**src/rtl/detector_pkg.sv**
```systemverilog
// Shared widths and helpers for the spike detector slice.
package detector_pkg;

  localparam int DATA_W_DEF    = 16;
  localparam int NEO_W         = 32;
  localparam int EMA_SHIFT_DEF = 6;
  localparam int MULT_W        = 8;
  localparam int MEAN_W        = NEO_W + 1;
  localparam int THR_PROD_W    = NEO_W + MULT_W;

  localparam logic [NEO_W-1:0] NEO_MAX = '1;

  typedef enum logic [1:0] {
    FILL_EMPTY = 2'd0,
    FILL_ONE   = 2'd1,
    FILL_TWO   = 2'd2,
    FILL_FULL  = 2'd3
  } fill_t;

  function automatic logic [NEO_W-1:0] sat_thr(input logic [THR_PROD_W-1:0] p);
    return (|p[THR_PROD_W-1:NEO_W]) ? NEO_MAX : p[NEO_W-1:0];
  endfunction

endpackage

```
**src/rtl/spike_detector_if.sv**
```systemverilog
// Sample/config/result bundle between a sample source and the spike detector.
interface spike_detector_if
  import detector_pkg::*;
#(
  parameter int DATA_W = DATA_W_DEF
);

  logic signed [DATA_W-1:0] sample_in;
  logic                     sample_valid;
  logic [NEO_W-1:0]         threshold_in;
  logic [7:0]               refractory_in;
  logic [NEO_W-1:0]         neo_out;
  logic                     neo_valid;
  logic                     detection;

  modport master (
    output sample_in, sample_valid, threshold_in, refractory_in,
    input  neo_out, neo_valid, detection
  );

  modport slave (
    input  sample_in, sample_valid, threshold_in, refractory_in,
    output neo_out, neo_valid, detection
  );

endinterface

```
**src/rtl/spike_detector_neo_core.sv**
```systemverilog
// Three-sample window and clamped NEO (x1^2 - x0*x2) datapath.
//
// state      | meaning
// FILL_EMPTY | no sample accepted since reset
// FILL_ONE   | one sample in the window
// FILL_TWO   | two samples in the window
// FILL_FULL  | window full, psi is meaningful
module neo_core
  import detector_pkg::*;
#(
  parameter int DATA_W = DATA_W_DEF
) (
  input  logic                     clk,
  input  logic                     reset,
  input  logic signed [DATA_W-1:0] i_sample,
  input  logic                     i_valid,
  output logic [NEO_W-1:0]         o_neo,
  output logic                     o_neo_valid
);

  localparam int PSI_W = 2*DATA_W + 1;
  localparam int MAG_W = PSI_W - 1;

  logic signed [DATA_W-1:0] r_x0, r_x1, r_x2;
  logic                     r_acc;
  fill_t                    r_fill, w_fill_nxt;
  logic [NEO_W-1:0]         r_neo;
  logic                     r_neo_valid;

  logic signed [PSI_W-1:0]  w_sq, w_cross, w_psi;
  logic [MAG_W+NEO_W-1:0]   w_mag_ext;
  logic [NEO_W-1:0]         w_neo;

  always_ff @(posedge clk or posedge reset) begin
    if (reset) r_fill <= FILL_EMPTY;
    else       r_fill <= w_fill_nxt;
  end

  always_comb begin
    w_fill_nxt = r_fill;
    if (i_valid) begin
      case (r_fill)
        FILL_EMPTY: w_fill_nxt = FILL_ONE;
        FILL_ONE:   w_fill_nxt = FILL_TWO;
        FILL_TWO:   w_fill_nxt = FILL_FULL;
        default:    w_fill_nxt = FILL_FULL;
      endcase
    end
  end

  always_ff @(posedge clk or posedge reset) begin
    if (reset) begin
      r_x0  <= '0;
      r_x1  <= '0;
      r_x2  <= '0;
      r_acc <= 1'b0;
    end else begin
      r_acc <= i_valid;
      if (i_valid) begin
        r_x2 <= r_x1;
        r_x1 <= r_x0;
        r_x0 <= i_sample;
      end
    end
  end

  // Products are formed at full psi width so the difference cannot overflow.
  assign w_sq    = PSI_W'(r_x1) * PSI_W'(r_x1);
  assign w_cross = PSI_W'(r_x0) * PSI_W'(r_x2);
  assign w_psi   = w_sq - w_cross;

  assign w_mag_ext = {{NEO_W{1'b0}}, w_psi[MAG_W-1:0]};

  always_comb begin
    w_neo = w_mag_ext[NEO_W-1:0];
    if (w_psi[PSI_W-1])
      w_neo = '0;
    else if (|w_mag_ext[MAG_W+NEO_W-1:NEO_W])
      w_neo = NEO_MAX;
  end

  always_ff @(posedge clk or posedge reset) begin
    if (reset) begin
      r_neo       <= '0;
      r_neo_valid <= 1'b0;
    end else begin
      r_neo_valid <= r_acc && (r_fill == FILL_FULL);
      if (r_acc && (r_fill == FILL_FULL))
        r_neo <= w_neo;
    end
  end

  assign o_neo       = r_neo;
  assign o_neo_valid = r_neo_valid;

endmodule

```
**src/rtl/spike_detector.sv**
```systemverilog
// NEO spike detector: threshold compare, refractory blanking and detection pulse.
// Build with ADAPTIVE_THRESH_EN defined for an EMA-scaled adaptive threshold.
module spike_detector
  import detector_pkg::*;
#(
  parameter int DATA_W    = DATA_W_DEF,
  parameter int EMA_SHIFT = EMA_SHIFT_DEF
) (
  input  logic             clk,
  input  logic             reset,
  spike_detector_if.slave  bus
);

  if (EMA_SHIFT < 1 || EMA_SHIFT >= NEO_W) begin : g_bad_shift
    $error("spike_detector: EMA_SHIFT out of range");
  end

  logic [NEO_W-1:0] w_neo;
  logic             w_neo_valid;
  logic [NEO_W-1:0] w_thr;
  logic             w_warm_ok;
  logic             w_fire;
  logic [7:0]       r_refr;
  logic             r_detection;

  neo_core #(
    .DATA_W (DATA_W)
  ) u_core (
    .clk         (clk),
    .reset       (reset),
    .i_sample    (bus.sample_in),
    .i_valid     (bus.sample_valid),
    .o_neo       (w_neo),
    .o_neo_valid (w_neo_valid)
  );

`ifdef ADAPTIVE_THRESH_EN
  logic [NEO_W-1:0]        r_mean;
  logic [EMA_SHIFT:0]      r_warm;
  logic [THR_PROD_W-1:0]   w_thr_prod;
  logic signed [MEAN_W-1:0] w_diff, w_step, w_mean_nxt;

  // Threshold uses the mean as it stood before this neo value updates it.
  assign w_thr_prod = THR_PROD_W'(r_mean) * THR_PROD_W'(bus.threshold_in[MULT_W-1:0]);
  assign w_thr      = sat_thr(w_thr_prod);
  assign w_warm_ok  = r_warm[EMA_SHIFT];

  assign w_diff     = $signed({1'b0, w_neo}) - $signed({1'b0, r_mean});
  assign w_step     = w_diff >>> EMA_SHIFT;
  assign w_mean_nxt = $signed({1'b0, r_mean}) + w_step;

  always_ff @(posedge clk or posedge reset) begin
    if (reset) begin
      r_mean <= '0;
      r_warm <= '0;
    end else if (w_neo_valid) begin
      r_mean <= w_mean_nxt[NEO_W-1:0];
      if (!r_warm[EMA_SHIFT])
        r_warm <= r_warm + 1'b1;
    end
  end
`else
  assign w_thr     = bus.threshold_in;
  assign w_warm_ok = 1'b1;
`endif

  assign w_fire = w_neo_valid && (w_neo > w_thr) && (r_refr == 8'd0) && w_warm_ok;

  // A fresh detection reloads the blanking window even if a sample lands on the same edge.
  always_ff @(posedge clk or posedge reset) begin
    if (reset) begin
      r_refr      <= '0;
      r_detection <= 1'b0;
    end else begin
      r_detection <= w_fire;
      if (w_fire)
        r_refr <= bus.refractory_in;
      else if (bus.sample_valid && (r_refr != 8'd0))
        r_refr <= r_refr - 8'd1;
    end
  end

  assign bus.neo_out   = w_neo;
  assign bus.neo_valid = w_neo_valid;
  assign bus.detection = r_detection;

endmodule

```
**src/flat_wrapper.sv**
```systemverilog
// flat-port wrapper written by rule: the top's interface ports become plain ports
module spike_detector_flat import detector_pkg::*;
#(
  parameter int DATA_W    = DATA_W_DEF,
  parameter int EMA_SHIFT = EMA_SHIFT_DEF
)
  (clk, reset, bus_sample_in, bus_sample_valid, bus_threshold_in, bus_refractory_in, bus_neo_out, bus_neo_valid, bus_detection);
  spike_detector_if #(.DATA_W(DATA_W)) bus_i ();
  input  logic clk;
  input  logic reset;
  input wire logic [$bits(bus_i.sample_in)-1:0] bus_sample_in;
  input wire logic [$bits(bus_i.sample_valid)-1:0] bus_sample_valid;
  input wire logic [$bits(bus_i.threshold_in)-1:0] bus_threshold_in;
  input wire logic [$bits(bus_i.refractory_in)-1:0] bus_refractory_in;
  output wire logic [$bits(bus_i.neo_out)-1:0] bus_neo_out;
  output wire logic [$bits(bus_i.neo_valid)-1:0] bus_neo_valid;
  output wire logic [$bits(bus_i.detection)-1:0] bus_detection;
  assign bus_i.sample_in = bus_sample_in;
  assign bus_i.sample_valid = bus_sample_valid;
  assign bus_i.threshold_in = bus_threshold_in;
  assign bus_i.refractory_in = bus_refractory_in;
  assign bus_neo_out = bus_i.neo_out;
  assign bus_neo_valid = bus_i.neo_valid;
  assign bus_detection = bus_i.detection;
  spike_detector #(.DATA_W(DATA_W), .EMA_SHIFT(EMA_SHIFT)) u_core (.clk(clk), .reset(reset), .bus(bus_i));
endmodule
```
**config.mk**
```make
export PLATFORM = asap7
export DESIGN_NAME = spike_detector_flat
export DESIGN_NICKNAME = d
export VERILOG_FILES = /design/src/rtl/detector_pkg.sv /design/src/rtl/spike_detector_if.sv /design/src/rtl/spike_detector_neo_core.sv /design/src/rtl/spike_detector.sv /design/src/flat_wrapper.sv
export SDC_FILE = /design/constraint.sdc
export NUM_CORES = 2
export LEC_CHECK = 0
export BUFFER_PORTS_ARGS = -buffer_cell BUFx2_ASAP7_75t_R
export CORE_MARGIN = 1.2
export CORE_UTILIZATION = 40
export CORNER = TC
export DETAILED_ROUTE_END_ITERATION = 16
export SLEW_MARGIN = 20
export SYNTH_ARGS = -nofsm -noshare
export SYNTH_HDL_FRONTEND = slang
export SYNTH_SLANG_ARGS = --single-unit
```
**constraint.sdc**
```tcl
# times in ps, capacitances in fF
create_clock -name clk -period 1574 [get_ports clk]
set_clock_uncertainty 20 [all_clocks]
set_input_delay 314.8 -clock clk [delete_from_list [all_inputs] [get_ports clk]]
set_output_delay 314.8 -clock clk [all_outputs]
set_load 1 [all_outputs]
```
==> summary.md <==
| Metric | Value |
|---|---|
| Die H | 31.44 um |
| Antenna Nets Post-Route | 0 |
| Congestion Overflow GR | 0 |
| H-tree depth | 3 |
| Post-CTS Resized | 0 |
| Synth top area share | 0.2801 |
| Setup-failing EPs final | 0 |
| Slew HR | 0.2953 |
| Num CTS Buffers | 9 |
| Row count | around 110 |
| Vias | 22.43k |
| First-pass GRT wire length | ~11000 um |
| Die ar. | 988.5 sq um |
| I/O pin cnt | between 90 and 100 |
| Critical path type | flop to flop |
| Reg2Reg Depth | 24 |
| DRT iter0 DRCs | 693 |
| Final Wtd Congestion | 0.5975 |
| Fill cells | roughly 4.5k |
| Sink Count | 93 |
| Max cap viols | 0 |
| Main combinational cell family by area after synthesis | adder cells |
| Register area share after synthesis | 0.1045 |
| Setup bufs post-CTS | 0 |
| Per-cell routed wire length | approximately 2.2 um |
| Post-synthesis compound-gate area fraction | 0.1093 |
| Core ar. | 837.8 sq um |
| Mean post-synth cell area | between 0.1 and 0.15 sq um |
| CP Launch Type | flop |
| Vias in the first global route | between 20k and 25k |
| Fin nets | about 3.5k |
| CP required | 1596 ps |
| Hold WC Path Type | flop to flop |
| Fmax | 747.1 MHz |
| Simple logic cell fraction of the synthesized area | 0.1816 |
| CTS Buffer Depth | 2 |
| Port bufs | 92 |
| Crit Path Max Fanout | 21 |
| Area leader, netlist | FAx1 |
| CTS root buf | BUFx8 |
| Top post-synthesis cells by area | FAx1 (28%), INVx1 (11%), DFFASRHQNx1 (10%), XNOR2x2 (10%), OR2x2 (6.7%) |
| DRC Markers | 0 |
| Storage element area | 35.25 sq um |
| Die Wd | 31.44 um |
| Setup TNS | 0 ps |
| Area grow syn2layout | 3.686% |
| Critical path arrival | 1360 ps |
| Part of the cycle the worst path needs | 0.8504 |
| Syn Std Cell Area | ~340 sq um |
| RSZ-0062 raised after global routing | false |
| Max Slew Vio Count | 0 |
| Post-Route WL | 7168 um |
| Starting density of the core | 0.4027 |
| Slew of the pin with the lowest slew margin | ~230 ps |
| Post-synth top flop | DFFASRHQNx1 |
| Share of cells above drive strength 1 | 0.3506 |
| Fin crit period | 1339 ps |
| Synth Register Bits | 93 |
| Pre-antenna DRT Iters | 4 |
| Largest net degree at the start of global routing | 65 |
| Mapped Cells | 2941 |
| Hpwl dp | 6086 um |
| Hold Crit Depth | 1 |
| Footprint of the multi-input gates | between 200 and 300 sq um |
| GRT Resource Usage Total | 0.08948 |
| XOR/XNOR share of the synthesized area | 0.1492 |
| Ys Warns | 1 |
| Hold Buf Count CTS | 0 |
| Worst-Skew Late Latency | 61 ps |
| CTS clk-pin slew, worst paths | 20 ps |
| Via/cell ratio | 6.816 |
| Final hold vios | 0 |
| Post-synth cell types | 46 |
| Worst Setup End Kind | flop |
| Status | finished, final reports clean |
| N_diodes | 0 |
| TritonCTS clock tree | done |
| Post-synthesis async set-or-reset flop share | 1.000 |
| Adder-cell area share of the yosys netlist | 0.3167 |
==> cell usage in the layout (no fill, tap or decap), types with 2 or more instances in the layout <==
cell type    instances
BUFx10               2
OR4x1               11
AO21x1              57
BUFx3               28
DFFASRHQNx1         93
OR3x1               56
OA22x2               9
INVx3                2
AO22x2              18
NAND2x1            101
OA222x2              3
AND5x1               2
OR2x2              258
OA21x2             109
XNOR2x1             10
AND3x1              19
AO32x1              10
BUFx8               11
AOI22x1              2
AO32x2               2
AND2x2              60
XOR2x2              87
NOR2x1             172
AO22x1               3
INVx1              808
AND4x1               8
BUFx2               95
AO221x1              5
MAJx2               94
XNOR2x2            216
OAI22x1             14
OA33x2               5
FAx1               463
TIEHIx1             93
OA211x2             54
OAI21x1             19
AOI211x1             2
AOI21x1             12
==> path summary, 6_finish.rpt <==
kind | start | to | slack (ps)
worst max-delay path | u_core.u_core.r_x1[7] | u_core.u_core.o_neo[5] | 235
worst min-delay path | u_core.u_core.r_fill[1] | u_core.u_core.r_fill[1] | 44
worst max register to register | u_core.u_core.r_x1[7] | u_core.u_core.o_neo[5] | 235
worst min register to register | u_core.u_core.r_fill[1] | u_core.u_core.r_fill[1] | 44
max in group asynchronous | reset | u_core.u_core.r_x1[6] | 1119
min in group asynchronous | reset | u_core.u_core.o_neo[9] | 270
==> critical path: stages (launching register included) <==
cell and delay [ps]:
DFFASRHQNx1 142, XNOR2x2 56, XNOR2x2 36, OR2x2 27, INVx1 40, FAx1 160
FAx1 108, XNOR2x2 41, XNOR2x2 37, FAx1 48, INVx1 19, FAx1 49
INVx1 21, FAx1 56, INVx1 19, FAx1 90, XNOR2x2 46, INVx1 16
NAND2x1 26, OAI21x1 15, MAJx2 29, MAJx2 32, OR3x1 35, AOI21x1 73
AO32x2 58
==> cell type report <==
class | instances | share of cell area
Clock buffer | 14 | 0.006877
Multi-Input combinational cell | 1889 | 0.7299
Sequential cell | 93 | 0.1008
Timing Repair Buffer | 122 | 0.02659
Tie cell | 93 | 0.01163
Inverter | 812 | 0.1019
Tap cell | 268 | 0.02234
==> routing by layer <==
layer,share of wire,track usage,routed length (um),vias to the layer above
M1,-,-,-,7709
M2,0.42,0.2432,3020,13283
M3,0.46,0.1637,3289,1366
M4,0.11,0.02178,776,71
M5,0.011,0.009976,81,2
M6,0.00014,0,1,0
M7,0,0,0,-
==> registers in the layout (all words and copies together), names as in the netlist <==
signal,cells
u_core.u_core.r_x1,16
u_core.u_core.o_neo_valid,1
u_core.u_core.r_acc,1
u_core.u_core.r_x2,16
u_core.bus.detection,1
u_core.u_core.o_neo,32
u_core.r_refr,8
u_core.u_core.r_x0,16
u_core.u_core.r_fill,2
==> cells in the mapped netlist, types with 9 or more instances <==
library cell,instances
OA22x2,9
AO22x2,18
OAI21x1,19
OA21x2,109
OA211x2,54
OR2x2,258
XOR2x2,87
XNOR2x2,216
AND2x2,60
MAJx2,94
OR4x1,11
FAx1,463
AO21x1,57
INVx1,810
AOI21x1,12
AO32x1,10
NAND2x1,101
AND3x1,19
OAI22x1,14
BUFx2,135
NOR2x1,172
DFFASRHQNx1,93
OR3x1,56
XNOR2x1,10
==> per-stage QoR <==
stage          area [sq um]    util  cells  hold WS [ps]  worst slack, ps
3_5_place_dp          347.4  0.4147   3277         43.48            229.4
3_3_place_gp          347.3  0.4145   3275         43.40            227.2
2_1_floorplan         341.4       -   3033         40.49            414.1
6_report              349.8  0.4176   3291         43.96            235.4
4_1_cts               349.8  0.4176   3291         43.13            234.4
5_1_grt               349.8  0.4176   3291         47.75            187.0
==> cells by family (layout without fill, tap and decap cells) <==
logic type                 after synthesis  count (layout)
other                                    1              93
buffers and inverters                  958             948
xor gates and xnor gates               313             313
and+or+nand+nor                        693             693
AOI/OAI and AO/OA                      326             326
adders and majority gates              557             557
DFF                                     93              93
Power is left out: the tool's default activity adds up to more than one toggle a clock period on the data nets, which glitch-free logic cannot reach.
